### src/rtl/dmem_arbiter_pkg.sv
// Shared types for the data-memory arbiter: FSM state encoding, owner encoding
// and the burst-counter width helper.
package dmem_arbiter_pkg;

    typedef enum logic [1:0] {
        IDLE   = 2'd0,
        CPU_RD = 2'd1,
        EXT_RD = 2'd2,
        WR     = 2'd3
    } arb_state_t;

    typedef enum logic {
        OWN_CPU = 1'b0,
        OWN_EXT = 1'b1
    } owner_t;

    // The counter must be able to hold MAX_BURST itself.
    function automatic int cnt_width(input int max_burst);
        return $clog2(max_burst + 1);
    endfunction

endpackage

### src/rtl/dmem_arbiter_if.sv
// CPU, external-requester and data-memory signals of the arbiter, bundled
// with a slave view for the arbiter and a master view for its environment.
interface dmem_arbiter_if #(
    parameter int DATA_WIDTH = 32,
    parameter int ADDR_WIDTH = 32
);
    logic                  cpu_req;
    logic                  cpu_we;
    logic                  cpu_type;
    logic [ADDR_WIDTH-1:0] cpu_addr;
    logic [DATA_WIDTH-1:0] cpu_wdata;
    logic                  cpu_gnt;
    logic                  cpu_rvalid;
    logic [DATA_WIDTH-1:0] cpu_rdata;
    logic                  cpu_stall;

    logic                  ext_req;
    logic                  ext_we;
    logic                  ext_type;
    logic                  ext_lock;
    logic [ADDR_WIDTH-1:0] ext_addr;
    logic [DATA_WIDTH-1:0] ext_wdata;
    logic                  ext_gnt;
    logic                  ext_rvalid;
    logic [DATA_WIDTH-1:0] ext_rdata;

    logic                  mem_en;
    logic                  mem_we;
    logic                  mem_type;
    logic [ADDR_WIDTH-1:0] mem_addr;
    logic [DATA_WIDTH-1:0] mem_wdata;
    logic [DATA_WIDTH-1:0] mem_rdata;

    modport slave (
        input  cpu_req, cpu_we, cpu_type, cpu_addr, cpu_wdata,
        output cpu_gnt, cpu_rvalid, cpu_rdata, cpu_stall,
        input  ext_req, ext_we, ext_type, ext_lock, ext_addr, ext_wdata,
        output ext_gnt, ext_rvalid, ext_rdata,
        output mem_en, mem_we, mem_type, mem_addr, mem_wdata,
        input  mem_rdata
    );

    modport master (
        output cpu_req, cpu_we, cpu_type, cpu_addr, cpu_wdata,
        input  cpu_gnt, cpu_rvalid, cpu_rdata, cpu_stall,
        output ext_req, ext_we, ext_type, ext_lock, ext_addr, ext_wdata,
        input  ext_gnt, ext_rvalid, ext_rdata,
        input  mem_en, mem_we, mem_type, mem_addr, mem_wdata,
        output mem_rdata
    );

endinterface

### src/rtl/dmem_arb_prio.sv
// Combinational grant decision: locked external burst first, then
// alternation on a tie, then whichever side is requesting alone.
module dmem_arb_prio
    import dmem_arbiter_pkg::*;
#(
    parameter int MAX_BURST = 16,
    parameter int CNT_W     = 5
) (
    input  logic             cpu_req,
    input  logic             ext_req,
    input  logic             ext_lock,
    input  owner_t           last_owner,
    input  logic [CNT_W-1:0] burst_cnt,
    output logic             cpu_sel,
    output logic             ext_sel
);

    logic lock_active;

    // Lock only extends a burst the external side already owns; once the
    // count hits MAX_BURST it lapses so a waiting CPU gets its turn.
    assign lock_active = ext_lock && ext_req && (last_owner == OWN_EXT)
                         && (burst_cnt < CNT_W'(MAX_BURST));

    always_comb begin
        cpu_sel = 1'b0;
        ext_sel = 1'b0;
        if (lock_active) begin
            ext_sel = 1'b1;
        end else if (cpu_req && ext_req) begin
            if (last_owner == OWN_CPU) begin
                ext_sel = 1'b1;
            end else begin
                cpu_sel = 1'b1;
            end
        end else if (cpu_req) begin
            cpu_sel = 1'b1;
        end else if (ext_req) begin
            ext_sel = 1'b1;
        end
    end

endmodule

### src/rtl/dmem_arbiter.sv
// Two-master data-memory arbiter: same-cycle grant and command mux, one-cycle
// read response routed back to the requester that issued the read.
module dmem_arbiter
    import dmem_arbiter_pkg::*;
#(
    parameter int DATA_WIDTH = 32,
    parameter int ADDR_WIDTH = 32,
    parameter int MAX_BURST  = 16
) (
    input  logic            clk,
    input  logic            rst,
    dmem_arbiter_if.slave   bus
);

    localparam int CNT_W = cnt_width(MAX_BURST);

    arb_state_t       state_reg, state_next;
    owner_t           last_owner_reg, last_owner_next;
    logic [CNT_W-1:0] burst_cnt_reg, burst_cnt_next;

    logic                  cpu_sel, ext_sel;
    logic                  cpu_gnt, ext_gnt;
    logic                  cpu_rvalid, ext_rvalid;
    logic [ADDR_WIDTH-1:0] addr_mux;
    logic [DATA_WIDTH-1:0] wdata_mux;

    dmem_arb_prio #(
        .MAX_BURST (MAX_BURST),
        .CNT_W     (CNT_W)
    ) u_prio (
        .cpu_req    (bus.cpu_req),
        .ext_req    (bus.ext_req),
        .ext_lock   (bus.ext_lock),
        .last_owner (last_owner_reg),
        .burst_cnt  (burst_cnt_reg),
        .cpu_sel    (cpu_sel),
        .ext_sel    (ext_sel)
    );

    // Grants are masked while reset is held so nothing issues in that cycle.
    assign cpu_gnt = rst & cpu_sel;
    assign ext_gnt = rst & ext_sel;

    always_ff @(posedge clk) begin
        if (!rst) begin
            state_reg      <= IDLE;
            last_owner_reg <= OWN_EXT;
            burst_cnt_reg  <= '0;
        end else begin
            state_reg      <= state_next;
            last_owner_reg <= last_owner_next;
            burst_cnt_reg  <= burst_cnt_next;
        end
    end

    always_comb begin
        state_next      = IDLE;
        last_owner_next = last_owner_reg;
        burst_cnt_next  = '0;
        cpu_rvalid      = 1'b0;
        ext_rvalid      = 1'b0;

        if (cpu_gnt) begin
            state_next      = bus.cpu_we ? WR : CPU_RD;
            last_owner_next = OWN_CPU;
        end else if (ext_gnt) begin
            state_next      = bus.ext_we ? WR : EXT_RD;
            last_owner_next = OWN_EXT;
        end

        // A full count always wraps to zero, which voids the lock for one cycle.
        if (burst_cnt_reg != CNT_W'(MAX_BURST) && ext_gnt && bus.ext_lock) begin
            burst_cnt_next = burst_cnt_reg + CNT_W'(1);
        end

        case (state_reg)
            CPU_RD:  cpu_rvalid = rst;
            EXT_RD:  ext_rvalid = rst;
            default: ;
        endcase
    end

    assign addr_mux  = ext_gnt ? bus.ext_addr  : bus.cpu_addr;
    assign wdata_mux = ext_gnt ? bus.ext_wdata : bus.cpu_wdata;

    assign bus.cpu_gnt    = cpu_gnt;
    assign bus.ext_gnt    = ext_gnt;
    assign bus.cpu_rvalid = cpu_rvalid;
    assign bus.ext_rvalid = ext_rvalid;
    assign bus.cpu_rdata  = bus.mem_rdata;
    assign bus.ext_rdata  = bus.mem_rdata;
    assign bus.cpu_stall  = rst & bus.cpu_req & ~cpu_gnt;

    assign bus.mem_en    = cpu_gnt | ext_gnt;
    assign bus.mem_we    = (cpu_gnt & bus.cpu_we) | (ext_gnt & bus.ext_we);
    assign bus.mem_type  = ext_gnt ? bus.ext_type : bus.cpu_type;
    assign bus.mem_addr  = addr_mux;
    assign bus.mem_wdata = wdata_mux;

endmodule

### src/flat_wrapper.sv
// flat-port wrapper written by rule: the top's interface ports become plain ports
module dmem_arbiter_flat import dmem_arbiter_pkg::*;
#(
    parameter int DATA_WIDTH = 32,
    parameter int ADDR_WIDTH = 32,
    parameter int MAX_BURST  = 16
)
  (clk, rst, bus_cpu_req, bus_cpu_we, bus_cpu_type, bus_cpu_addr, bus_cpu_wdata, bus_cpu_gnt, bus_cpu_rvalid, bus_cpu_rdata, bus_cpu_stall, bus_ext_req, bus_ext_we, bus_ext_type, bus_ext_lock, bus_ext_addr, bus_ext_wdata, bus_ext_gnt, bus_ext_rvalid, bus_ext_rdata, bus_mem_en, bus_mem_we, bus_mem_type, bus_mem_addr, bus_mem_wdata, bus_mem_rdata);
  dmem_arbiter_if #(.DATA_WIDTH(DATA_WIDTH), .ADDR_WIDTH(ADDR_WIDTH)) bus_i ();
  input  logic clk;
  input  logic rst;
  input wire logic [$bits(bus_i.cpu_req)-1:0] bus_cpu_req;
  input wire logic [$bits(bus_i.cpu_we)-1:0] bus_cpu_we;
  input wire logic [$bits(bus_i.cpu_type)-1:0] bus_cpu_type;
  input wire logic [$bits(bus_i.cpu_addr)-1:0] bus_cpu_addr;
  input wire logic [$bits(bus_i.cpu_wdata)-1:0] bus_cpu_wdata;
  output wire logic [$bits(bus_i.cpu_gnt)-1:0] bus_cpu_gnt;
  output wire logic [$bits(bus_i.cpu_rvalid)-1:0] bus_cpu_rvalid;
  output wire logic [$bits(bus_i.cpu_rdata)-1:0] bus_cpu_rdata;
  output wire logic [$bits(bus_i.cpu_stall)-1:0] bus_cpu_stall;
  input wire logic [$bits(bus_i.ext_req)-1:0] bus_ext_req;
  input wire logic [$bits(bus_i.ext_we)-1:0] bus_ext_we;
  input wire logic [$bits(bus_i.ext_type)-1:0] bus_ext_type;
  input wire logic [$bits(bus_i.ext_lock)-1:0] bus_ext_lock;
  input wire logic [$bits(bus_i.ext_addr)-1:0] bus_ext_addr;
  input wire logic [$bits(bus_i.ext_wdata)-1:0] bus_ext_wdata;
  output wire logic [$bits(bus_i.ext_gnt)-1:0] bus_ext_gnt;
  output wire logic [$bits(bus_i.ext_rvalid)-1:0] bus_ext_rvalid;
  output wire logic [$bits(bus_i.ext_rdata)-1:0] bus_ext_rdata;
  output wire logic [$bits(bus_i.mem_en)-1:0] bus_mem_en;
  output wire logic [$bits(bus_i.mem_we)-1:0] bus_mem_we;
  output wire logic [$bits(bus_i.mem_type)-1:0] bus_mem_type;
  output wire logic [$bits(bus_i.mem_addr)-1:0] bus_mem_addr;
  output wire logic [$bits(bus_i.mem_wdata)-1:0] bus_mem_wdata;
  input wire logic [$bits(bus_i.mem_rdata)-1:0] bus_mem_rdata;
  assign bus_i.cpu_req = bus_cpu_req;
  assign bus_i.cpu_we = bus_cpu_we;
  assign bus_i.cpu_type = bus_cpu_type;
  assign bus_i.cpu_addr = bus_cpu_addr;
  assign bus_i.cpu_wdata = bus_cpu_wdata;
  assign bus_cpu_gnt = bus_i.cpu_gnt;
  assign bus_cpu_rvalid = bus_i.cpu_rvalid;
  assign bus_cpu_rdata = bus_i.cpu_rdata;
  assign bus_cpu_stall = bus_i.cpu_stall;
  assign bus_i.ext_req = bus_ext_req;
  assign bus_i.ext_we = bus_ext_we;
  assign bus_i.ext_type = bus_ext_type;
  assign bus_i.ext_lock = bus_ext_lock;
  assign bus_i.ext_addr = bus_ext_addr;
  assign bus_i.ext_wdata = bus_ext_wdata;
  assign bus_ext_gnt = bus_i.ext_gnt;
  assign bus_ext_rvalid = bus_i.ext_rvalid;
  assign bus_ext_rdata = bus_i.ext_rdata;
  assign bus_mem_en = bus_i.mem_en;
  assign bus_mem_we = bus_i.mem_we;
  assign bus_mem_type = bus_i.mem_type;
  assign bus_mem_addr = bus_i.mem_addr;
  assign bus_mem_wdata = bus_i.mem_wdata;
  assign bus_i.mem_rdata = bus_mem_rdata;
  dmem_arbiter #(.DATA_WIDTH(DATA_WIDTH), .ADDR_WIDTH(ADDR_WIDTH), .MAX_BURST(MAX_BURST)) u_core (.clk(clk), .rst(rst), .bus(bus_i));
endmodule
### config.mk
export PLATFORM = asap7
export DESIGN_NAME = dmem_arbiter_flat
export DESIGN_NICKNAME = d
export VERILOG_FILES = /design/src/rtl/dmem_arbiter_pkg.sv /design/src/rtl/dmem_arbiter_if.sv /design/src/rtl/dmem_arb_prio.sv /design/src/rtl/dmem_arbiter.sv /design/src/flat_wrapper.sv
export SDC_FILE = /design/constraint.sdc
export NUM_CORES = 1
export LEC_CHECK = 0
export BUFFER_PORTS_ARGS = -buffer_cell BUFx4_ASAP7_75t_R
export CAP_MARGIN = 20
export CORE_UTILIZATION = 29
export CORNER = TC
export DETAILED_ROUTE_END_ITERATION = 12
export GPL_ROUTABILITY_DRIVEN = 0
export PLACE_DENSITY = 0.77
export SLEW_MARGIN = 20
export SYNTH_ARGS = -nofsm -noshare
export SYNTH_HDL_FRONTEND = slang
export SYNTH_HIERARCHICAL = 1
export SYNTH_MINIMUM_KEEP_SIZE = 0
export SYNTH_SLANG_ARGS = --single-unit
export TNS_END_PERCENT = 50
### constraint.sdc
# times in ps, capacitances in fF
create_clock -name clk -period 300 [get_ports clk]
set_clock_uncertainty 15 [all_clocks]
set_input_delay 75 -clock clk [delete_from_list [all_inputs] [get_ports clk]]
set_output_delay 75 -clock clk [all_outputs]
set_load 0.5 [all_outputs]
* Word-level counts from Yosys, hierarchy flattened *
Cells that the tools add are included.

word-level totals
  register bits = 8
  bits of input ports = 169
  output and inout port bits = 136
  word-level logic and storage cells = 45

cells by class
  add/sub/neg operators = 1
  order comparisons = 1
  equal/unequal tests = 3
  muxes and demuxes = 20
  bitwise logic cells = 9
  reduce and logical (&&, ||, !) cells = 8

operator list
  operator             count
  $mux 32              2
  $mux 1               15
  $and 1x1->1          6
  $logic_and 1x1->1    6
  $mux 2               3
  $add 5x1->5 const B  1
  $lt 5x5->1 const B   1
  $ne 5x5->1 const B   1
  $eq 2x1->1 const B   1
  $eq 2x2->1 const B   1
  $or 1x1->1           2
  $reduce_and 2->1     1
  $reduce_bool 2->1    1
  $not 1->1            1

* Logic depth before layout (Yosys ltp) *
Gate-level depths: netlist (run 1).

  depth after elaboration = 8
  gate-level depth with buffers = 7

* Modules after synthesis *
The synthesis (run 1) kept the hierarchy.

by module, submodules not included
  module         instances  cells each  area an instance (sq um)
  dmem_arbiter   1          260         25.019
  dmem_arb_prio  1          5           0.394

* Worst setup path before layout (run 1) *
No wires, ideal clock.

  path kind = input -> output
  start = input port bus_cpu_req
  end = output port bus_mem_wdata[10]
  arrival = 231.4 ps
  data required time = 210.0 ps
  setup slack = -21.4 ps
  stages on the path = 6
  path buffers = 2
  path through = OA211x2 NOR2x1 BUFx6f BUFx6f AND3x1 AO21x2

between the ends
  word-level cells in the longest chain between the ends = 5
  elaborated cells between the ends (all ways) = 6
  those cells by class = mux: 4; bitwise: 1; reduce/logical: 1

RTL lines
  what                                         line                                      text
  start, declared                              flat_wrapper.sv:12                        input wire logic [$bits(bus_i.cpu_req)-1:0] bus_cpu_req;
  $mux 1 or $logic_and 1x1->1 (tied branches)  dmem_arb_prio.sv:36, dmem_arb_prio.sv:30
  $mux 1 (*)                                   dmem_arb_prio.sv:30                       end else if (cpu_req && ext_req) begin
  $mux 1 (*)                                   dmem_arb_prio.sv:28                       if (lock_active) begin
  via u_core.ext_sel                           dmem_arbiter.sv:21                        logic cpu_sel, ext_sel;
  $and 1x1->1 (*)                              dmem_arbiter.sv:42                        assign ext_gnt = rst & ext_sel;
  $mux 32 (*)                                  dmem_arbiter.sv:84                        assign wdata_mux = ext_gnt ? bus.ext_wdata : bus.cpu_wdata;
  end, declared                                flat_wrapper.sv:34                        output wire logic [$bits(bus_i.mem_wdata)-1:0] bus_mem_wdata;

The timed path passes the listed nets; every way through them passes the cells marked *.

* Worst setup path after layout (run 1) *
  start = register u_core.last_owner_reg
  end = output port bus_mem_wdata[10]

between the ends
  word-level cells in the longest chain between the ends = 5
  elaborated cells between the ends (all ways) = 7
  those cells by class = mux: 4; bitwise: 1; reduce/logical: 2

RTL lines
  what                                         line                                      text
  start, declared                              dmem_arbiter.sv:18                        owner_t last_owner_reg, last_owner_next;
  start signal, assigned                       dmem_arbiter.sv:51                        last_owner_reg <= last_owner_next;
  $mux 1 or $logic_and 1x1->1 (tied branches)  dmem_arb_prio.sv:31, dmem_arb_prio.sv:22
  $mux 1 or $logic_and 1x1->1 (tied branches)  dmem_arb_prio.sv:30, dmem_arb_prio.sv:23
  $mux 1 (*)                                   dmem_arb_prio.sv:28
  via u_core.ext_sel                           dmem_arbiter.sv:21
  $and 1x1->1 (*)                              dmem_arbiter.sv:42
  $mux 32 (*)                                  dmem_arbiter.sv:84

Marks and branches as above.

==> reports/metrics.yaml, run 1 <==
grt:
  first_global_vias: 2957
  grt_max_degree: 38
  grt_pass1_wl_mm: 1.328
  grt_usage_pct: 7.864
  grt_overflow_total: 0
sta:
  slew_viol_final: 0
  rsz0062_at_grt: "yes"
  max_freq_mhz: 2714
  worst_slew_pin_slew_ps: 56.33
  finalHoldViolCount: 0
  setup_viol: 70
  max_slew_margin_pct: 82.40
  period_share_pct: 122.8
  min_period_ps: 368.5
  tns_ps: -4142
  setup_ws_ps: -68.47
floorplan:
  core-area_um2: 85.26
  start_util_pct: 29.81
  io_pins: 305
  die_h_um: 11.36
  fp.dieArea_um2: 129.1
  rows: 34
  fp.dieW_um: 11.36
clocking:
  cts_buffers: 3
  cts.sinks: 8
  cts_resized: 5
  tritoncts: "done"
  post-cts-setup-buffer-count: 0
  clk_path_buf_depth: 2
  clk_latency_ps: 37
  cts_root_buf: "BUFx2"
  hold_buffers: 0
  clkSlewWorstSetupHoldPaths_ps: 15
  htreeDepth: 1
yosys:
  synth_fa_ha_area_share_pct: 0
  synth-compound-area-share_pct: 28.74
  syn_inst: 265
  synth_warnings: 34
  syn-num-nets: 434
  synth_seq_cells: 8
  ys.flop_type: "DFFHQNx1"
  yosysSeqAreaShare_pct: 9.180
  synthXorXnorAreaFrac_pct: 1.320
  async_reset_ff_share_pct: 0
  avgSynthCellArea_um2: 0.09590
  synth-simple-area-share_pct: 30.29
  ys_types: 24
  syn_area_um2: 25.41
  synth_comb_area_leader: "buffers and inverters"
setup_path:
  cp_max_fo: 34
  reg2reg_slack_ps: 50
  critPathLaunch: "u_core/last_owner_reg$_SDFFE_PN1P_"
  startpoint_type: "register"
  reg2reg_depth: 6
  crit_required_ps: 210
  crit_path_end: "bus_mem_wdata[10]"
  r2r-start: "u_core/last_owner_reg$_SDFFE_PN1P_"
  critPathArrivalTime_ps: 278
  crit_type: "reg -> out"
  cp-end-kind: "primary output"
  timing.rr.end: "u_core/burst_cnt_reg[0]$_SDFF_PN0_"
layout:
  final_cells: 470
  design_area_um2: 43.43
  drive_above_1_share_pct: 75.87
  synthToLayoutAreaGrowth_pct: 70.91
  nets: 573
  diodes: 0
  fillers: 468
  largest_register_ffs: 5
pwr:
  ir_drop_mv: 1.333
  power_mw: 0.2075
  switching_share_pct: 25.61
  internal_power_mw: 0.1543
  switching_power_mw: 0.05314
  p_per_area_nw_per_um2: 4776
  clkPwrFrac_pct: 9.7
  comb_power_share_pct: 74.0
  pwr-share-seq_pct: 16.3
  power_leakage_nw: 44.57
place:
  place_hpwl_um: 772.9
  portBuffers: 208
  dp_cells: 467
  place_area_um2: 42.98
run_status:
  status: "finished, violations left"
  violations: "negative setup slack"
drt:
  drt_iter0_drc: 75
  drt-pass1-iter-count: 2
  wl_per_cell_um: 1.904
  vias: 2930
  wirelength_um: 895
  vias_per_cell: 6.234
  ant_nets: 0
  drc: 0
run:
  drv_cap: 0
worst_hold_path:
  hold_class: "reg -> reg"
==> metal layers <==
metal | part of all wire (%) | up-vias | wire length, um | global-route usage, %
M1 | - | 1123 | - | -
M2 | 29 | 1327 | 257 | 14.17
M3 | 38 | 271 | 343 | 13.35
M4 | 17 | 169 | 154 | 6.068
M5 | 14 | 40 | 122 | 4.702
M6 | 1.9 | 0 | 17 | 1.636
M7 | 0 | - | 0 | 0
==> final cells by class <==
cell class | instances | area, um2 | share of cell area (%)
multi-input combinational | 159 | 15.45 | 35.58
inverter | 12 | 0.6561 | 1.511
timing repair buffer | 220 | 22.79 | 52.47
clock buffer | 3 | 0.2187 | 0.5035
tap | 68 | 1.983 | 4.565
sequential | 8 | 2.333 | 5.371
==> logic make-up (layout without fill, tap and decap cells) <==
logic type | after synthesis | after routing
flops | 8 | 8
compound gates | 72 | 72
buf+inv | 98 | 235
simple gates | 85 | 85
xor+xnor | 2 | 2
==> cell usage after synthesis, drive strengths merged (3+ instances only) <==
master / count / area (um2)
AO21: 69 / 6.955
AND2: 4 / 0.3499
INV: 12 / 0.5832
DFFHQN: 8 / 2.333
NAND2: 3 / 0.3208
AND3: 73 / 6.546
BUF: 86 / 7.159
==> stage by stage <==
step / setup slack (ps) / util [%] / hold slack, ps
floorplan: -7.345 / - / 48.09
global placement: -59.30 / 50.41 / 53.28
detailed placement: -61.70 / 50.41 / 53.99
CTS: -62.79 / 50.87 / 54.13
global route: -77.50 / 50.94 / 53.51
finish: -68.47 / 50.94 / 53.54
==> how the worst min path moves through the flow <==
| stage | slack (ps) | from | cells after the start | endpoint |
|---|---|---|---|---|
| finish | 54 | u_core/burst_cnt_reg[3]$_SDFF_PN0_ | 2 | u_core/burst_cnt_reg[3]$_SDFF_PN0_ |
| global route | 54 | bus_ext_we | 2 | u_core/state_reg[0]$_SDFF_PN0_ |
| global placement | 53 | u_core/burst_cnt_reg[3]$_SDFF_PN0_ | 2 | u_core/burst_cnt_reg[3]$_SDFF_PN0_ |
| CTS | 54 | u_core/burst_cnt_reg[3]$_SDFF_PN0_ | 2 | u_core/burst_cnt_reg[3]$_SDFF_PN0_ |
| detailed placement | 54 | u_core/burst_cnt_reg[3]$_SDFF_PN0_ | 2 | u_core/burst_cnt_reg[3]$_SDFF_PN0_ |
| floorplan | 48 | u_core/last_owner_reg$_SDFFE_PN1P_ | 3 | u_core/last_owner_reg$_SDFFE_PN1P_ |
==> power groups by stage <==
stage          registers [mW]  clock network (mW)  logic (mW)
3_3_place_gp           0.0348                   0       0.152
2_1_floorplan          0.0347                   0      0.0776
4_1_cts                0.0339              0.0204       0.155
3_5_place_dp           0.0348                   0       0.153
5_1_grt                0.0339              0.0217       0.160
6_report               0.0339              0.0200       0.154
==> layout by cell type (no fill, tap or decap), types with 2 or more instances in the layout <==
cell type	instances
AND2x2	3
AND3x1	69
AND3x2	3
AO21x1	6
AO21x2	63
BUFx10	2
BUFx2	3
BUFx3	6
BUFx4	207
BUFx6f	5
DFFHQNx1	8
INVx1	6
INVx2	5
NAND2x1	2
==> worst max-delay path, stage by stage (launching register included) <==
cell and delay [ps]:
DFFHQNx1 50, INVx1 12, OA211x2 44, NOR2x2 19, BUFx10 31, AND3x1 33, AO21x2 17, BUFx4 22
No activity file was read; power rests on OpenSTA's default activity.
==> run 2, diff against run 1 <==
- BUFFER_PORTS_ARGS: -buffer_cell BUFx4_ASAP7_75t_R -> -buffer_cell BUFx2_ASAP7_75t_R
==> reports/metrics.yaml, run 2 (synthesis results as in run 1) <==
run_status:
  status: "finished, violations left"
  violations: "negative setup slack"
place:
  portBuffers: 208  # unchanged
  post-place-ws_ps: -55.55  # +6.156 ps
  place_hpwl_um: 743.6  # -3.8%
  dp_cells: 467  # unchanged
  place_area_um2: 37.21  # -13%
setup_path:
  reg2reg_depth: 8  # +2
  path_delay_family: "buffers and inverters"
  crit_chain: "INVx1, OA211x2, NOR2x2, BUFx3, BUFx6f, AND3x1, AO21x2, BUFx2"
  cp_num_buf_inv: 4  # +1
  timing.rr.end: "u_core/burst_cnt_reg[0]$_SDFF_PN0_"
  cp_max_fo: 15  # -56%
  cp-end-kind: "primary output"
  startpoint_type: "register"
  worst_path_largest_cell_delay_ps: 53  # +4 ps
  cp_num_cells: 8  # +1
  crit_type: "reg -> out"
  reg2reg_slack_ps: 22  # -29 ps
  worst_path_max_delay_cell: "DFFHQNx1"
  crit_required_ps: 210  # about the same
  critPathArrivalTime_ps: 274  # -5 ps
  r2r-start: "u_core/last_owner_reg$_SDFFE_PN1P_"
pwr:
  power_leakage_nw: 39.47  # -11%
  ir_drop_mv: 1.156  # -13%
  switching_share_pct: 29.33  # +3.7 points
  switching_power_mw: 0.05697  # +7.2%
  internal_power_mw: 0.1373  # -11%
  comb_power_share_pct: 72.1  # -1.9 points
  clkPwrFrac_pct: 10.4  # +0.7 points
  p_per_area_nw_per_um2: 4796  # +0.42%
  pwr-share-seq_pct: 17.4  # +1.1 points
floorplan:
  core-area_um2: 85.26  # unchanged
  io_pins: 305  # unchanged
  fp.dieW_um: 11.36  # unchanged
  die_h_um: 11.36  # unchanged
  fp.dieArea_um2: 129.1  # unchanged
  start_util_pct: 29.81  # unchanged
  rows: 34  # unchanged
clocking:
  cts_buffers: 3  # unchanged
  clk_path_buf_depth: 2  # unchanged
  cts_root_buf: "BUFx2"
  clkSlewWorstSetupHoldPaths_ps: 15  # about the same
  htreeDepth: 1  # unchanged
  tritoncts: "done"
  cts.sinks: 8  # unchanged
  clk_latency_ps: 37  # about the same
sta:
  rsz0062_at_grt: "yes"
  slew_viol_final: 0  # unchanged
  setup_viol: 70  # unchanged
  setup_ws_ps: -63.58  # +4.887 ps
  worst_slew_pin_slew_ps: 61.57  # +5.246 ps
  period_share_pct: 121.2  # -1.6 points
  max_slew_margin_pct: 80.76  # -1.6 points
  whs_ps: 46.93  # -6.613 ps
  max_freq_mhz: 2750  # +1.3%
  finalHoldViolCount: 0  # unchanged
  min_period_ps: 363.6  # -4.887 ps
layout:
  largest_register_ffs: 5  # unchanged
  diodes: 0  # unchanged
  drive_above_1_share_pct: 76.63  # +0.76 points
  synthToLayoutAreaGrowth_pct: 59.38
  mostFrequentLayoutCell: "BUFx2"
  design_area_um2: 40.50  # -6.7%
  final_cells: 483  # +2.8%
  nets: 586  # +2.3%
  final_cell_mix: "177 x BUFx2, 69 x AND3x1, 63 x AO21x2, 44 x BUFx3, 8 x DFFHQNx1"
drt:
  drt_iter0_drc: 49  # -35%
  vias: 3018  # +3.0%
  drt-pass1-iter-count: 3  # +1
  ant_nets: 0  # unchanged
  wirelength_um: 946  # +5.7%
  wl_per_cell_um: 1.959  # +2.9%
  drc: 0  # unchanged
  vias_per_cell: 6.248  # +0.23%
grt:
  first_global_vias: 3066  # +3.7%
  grt_pass1_wl_mm: 1.326  # -0.15%
  grt_overflow_total: 0  # unchanged
  grt_usage_pct: 7.846  # -0.018 points
  grt_max_degree: 36  # -5.3%
worst_hold_path:
  hold_depth: 2  # unchanged
  holdCritStartpoint: "bus_ext_we"
  hold_class: "in -> reg"
  min_to: "u_core/state_reg[0]$_SDFF_PN0_"
run:
  drv_cap: 0  # unchanged
-- run 2: metrics by stage --
| step | TNS [ps] | util [%] | power (mW) |
|---|---|---|---|
| global route | -4786 | 47.50 | 0.2018 |
| floorplan | -314.9 | - | 0.1123 |
| global placement | -3309 | 43.64 | 0.1555 |
| detailed placement | -3391 | 43.64 | 0.1567 |
| finish | -4033 | 47.50 | 0.1943 |
| CTS | -4085 | 45.61 | 0.1860 |
-- run 2: what timing repair did --
action | CTS | global route
setup buffers | 4 | 4
pin swaps | 10 | 14
gates resized for setup | 27 | 25
hold buffers | 0 | 0
endpoints found under the setup margin | 70 | 70
gates cloned | 2 | 4
-- run 2: worst max path at each step --
stage | startpoint | slack (ps) | end
after floorplan | bus_cpu_req | -7 | bus_mem_wdata[10]
after global placement | bus_ext_lock | -52 | bus_mem_wdata[4]
after detailed placement | bus_ext_lock | -56 | bus_mem_wdata[5]
after CTS | u_core/last_owner_reg$_SDFFE_PN1P_ | -63 | bus_mem_wdata[15]
after global routing | u_core/burst_cnt_reg[4]$_SDFF_PN0_ | -74 | bus_mem_wdata[21]
final | u_core/burst_cnt_reg[4]$_SDFF_PN0_ | -64 | bus_mem_type
-- run 2: final cells by class --
class | instances | area, um2
Fill cell | 450 | 44.76
Timing Repair Buffer | 233 | 19.86
Multi-Input combinational cell | 159 | 15.45
Sequential cell | 8 | 2.333
Tap cell | 68 | 1.983
Inverter | 12 | 0.6561
Clock buffer | 3 | 0.2187
-- run 2: power groups by stage --
stage,Combinational (mW),Sequential [mW],Clock [mW]
2_1_floorplan,0.0776,0.0347,0
3_3_place_gp,0.121,0.0348,0
3_5_place_dp,0.122,0.0348,0
4_1_cts,0.132,0.0339,0.0204
5_1_grt,0.146,0.0340,0.0217
6_report,0.140,0.0339,0.0203
-- run 2: per-layer routing --
layer	track usage [%]	vias up	wire [um]
M2	13.33	1380	279
M6	1.636	0	17
M4	5.557	172	152
M7	0	-	0
M1	-	1150	-
M5	4.735	40	118
M3	14.36	276	379
==> run 3, diff against run 2 <==
- PLACE_DENSITY: 0.77 -> 0.82
==> reports/metrics.yaml, run 3 (synthesis results as in run 1) <==
floorplan:
  io_pins: 305  # unchanged
  rows: 34  # unchanged
  core-area_um2: 85.26  # unchanged
  die_h_um: 11.36  # unchanged
  fp.dieW_um: 11.36  # unchanged
  start_util_pct: 29.81  # unchanged
  fp.dieArea_um2: 129.1  # unchanged
layout:
  mostFrequentLayoutCell: "BUFx2"
  final_cell_mix: "187 x BUFx2, 69 x AND3x1, 63 x AO21x2, 25 x BUFx3, 8 x DFFHQNx1"
  fillers: 458  # +1.8%
  diodes: 0  # unchanged
  synthToLayoutAreaGrowth_pct: 48.02
  nets: 569  # -2.9%
  largest_register_ffs: 5  # unchanged
  drive_above_1_share_pct: 75.63  # -1.0 points
clocking:
  tritoncts: "done"
  clk_latency_ps: 38  # about the same
  cts_root_buf: "BUFx2"
  clk_path_buf_depth: 2  # unchanged
  cts.sinks: 8  # unchanged
  htreeDepth: 1  # unchanged
  hold_buffers: 0  # unchanged
  cts_buffers: 3  # unchanged
  clkSlewWorstSetupHoldPaths_ps: 15  # about the same
  post-cts-setup-buffer-count: 0  # -4
setup_path:
  crit_required_ps: 210  # about the same
  crit_chain: "INVx1, OA211x2, NOR2x2, NAND2x2, BUFx12f, AO21x2, BUFx2"
  worst_path_largest_cell_delay_ps: 50  # -4 ps
  cp-end-kind: "primary output"
  worst_path_max_delay_cell: "DFFHQNx1"
  crit_type: "reg -> out"
  cp_max_fo: 32  # +17
  cp_num_buf_inv: 3  # -1
  path_delay_family: "compound AO/OA/AOI/OAI gates"
  startpoint_type: "register"
  critPathArrivalTime_ps: 276  # +3 ps
sta:
  setup_ws_ps: -66.42  # -2.845 ps
  worst_slew_pin_slew_ps: 59.98  # -1.595 ps
  whs_ps: 46.33  # -0.5933 ps
  max_slew_margin_pct: 81.26  # +0.50 points
  min_period_ps: 366.4  # +2.845 ps
  period_share_pct: 122.1  # +0.95 points
  max_freq_mhz: 2729  # -0.78%
  finalHoldViolCount: 0  # unchanged
  setup_viol: 70  # unchanged
  slew_viol_final: 0  # unchanged
  rsz0062_at_grt: "yes"
drt:
  highest_layer: "M6"
  m2_length_um: 256  # -8.2%
  ant_nets: 0  # unchanged
  drt-pass1-iter-count: 3  # unchanged
  wl_per_cell_um: 2.002  # +2.2%
  vias_per_cell: 6.333  # +1.3%
  vias: 2951  # -2.2%
  drt_iter0_drc: 42  # -14%
  drc: 0  # unchanged
  wirelength_um: 933  # -1.4%
  wl_m4_um: 175  # +15%
  dr_wl_m3_um: 361  # -4.7%
run_status:
  violations: "negative setup slack"
  status: "finished, violations left"
place:
  post-place-ws_ps: -54.57  # +0.9803 ps
  place_hpwl_um: 788.1  # +6.0%
  portBuffers: 208  # unchanged
run:
  drv_cap: 0  # unchanged
grt:
  grt_usage_pct: 7.935  # +0.089 points
  first_global_vias: 3012  # -1.8%
  grt_max_degree: 42  # +17%
  grt_overflow_total: 0  # unchanged
  grt_pass1_wl_mm: 1.332  # +0.45%
pwr:
  p_per_area_nw_per_um2: 4768  # -0.59%
  power_leakage_nw: 34.72  # -12%
  ir_drop_mv: 0.9704  # -16%
worst_hold_path:
  hold_class: "in -> reg"
-- run 3: cell count changes in the layout (fill, tap and decap cells not counted) --
cell / change
BUFx24: -1
BUFx10: +1
BUFx4f: -1
BUFx12f: -2
BUFx6f: -3
BUFx2: +10
BUFx3: -19
BUFx16f: -2
-- run 3: layer usage --
metal,GRT usage [%],vias to the layer above
M7,0,-
M6,0.8180,0
M5,5.331,33
M4,5.430,170
M3,14.23,283
M2,13.98,1350
M1,-,1115
-- run 3: worst reg2reg max path, stage by stage (launching register included) --
cell      delay, ps
DFFHQNx1         50
INVx1            13
OA211x2          45
NOR2x2           20
BUFx10           31
AND3x4           40
AND3x2           29
-- run 3: final cells by class --
type | count | area (um2) | area share [%]
inverters | 12 | 0.6561 | 1.744
well taps | 68 | 1.983 | 5.271
flip-flops and latches | 8 | 2.333 | 6.202
clock buffers | 3 | 0.2187 | 0.5814
multi-input cells | 159 | 15.45 | 41.09
repair buffers | 216 | 16.97 | 45.12
-- run 3: final timing paths --
check                                      from                            endpoint  slack, ps  depth (start not counted)
max          u_core/last_owner_reg$_SDFFE_PN1P_                    bus_mem_addr[23]        -66                          7
min                                  bus_ext_we      u_core/state_reg[0]$_SDFF_PN0_         46                          2
max reg2reg  u_core/last_owner_reg$_SDFFE_PN1P_  u_core/burst_cnt_reg[0]$_SDFF_PN0_         47                          6
min reg2reg  u_core/last_owner_reg$_SDFFE_PN1P_  u_core/last_owner_reg$_SDFFE_PN1P_         50                          3
-- run 3: timing repair --
| action | 4_1_cts | 5_1_grt |
|---|---|---|
| resized for setup | 8 | 25 |
| endpoints found under the setup margin | 70 | 70 |
| pin swaps | 0 | 2 |
-- run 3: per-stage QoR --
step	power (mW)	utilization [%]	area (um2)	TNS (ps)	instances
2_1_floorplan	0.1123	-	25.88	-314.9	265
3_3_place_gp	0.1533	42.89	36.57	-3302	463
6_report	0.1794	44.12	37.62	-3956	466
5_1_grt	0.1865	44.12	37.62	-4488	466
3_5_place_dp	0.1544	42.89	36.57	-3466	463
4_1_cts	0.1764	43.54	37.12	-3730	466
-- run 3: where the power goes --
group / internal (mW) / switching, mW / total [mW]
Clock: 0.0102 / 0.0105 / 0.0207
Sequential: 0.0331 / 0.000727 / 0.0338
Combinational: 0.0814 / 0.0434 / 0.125
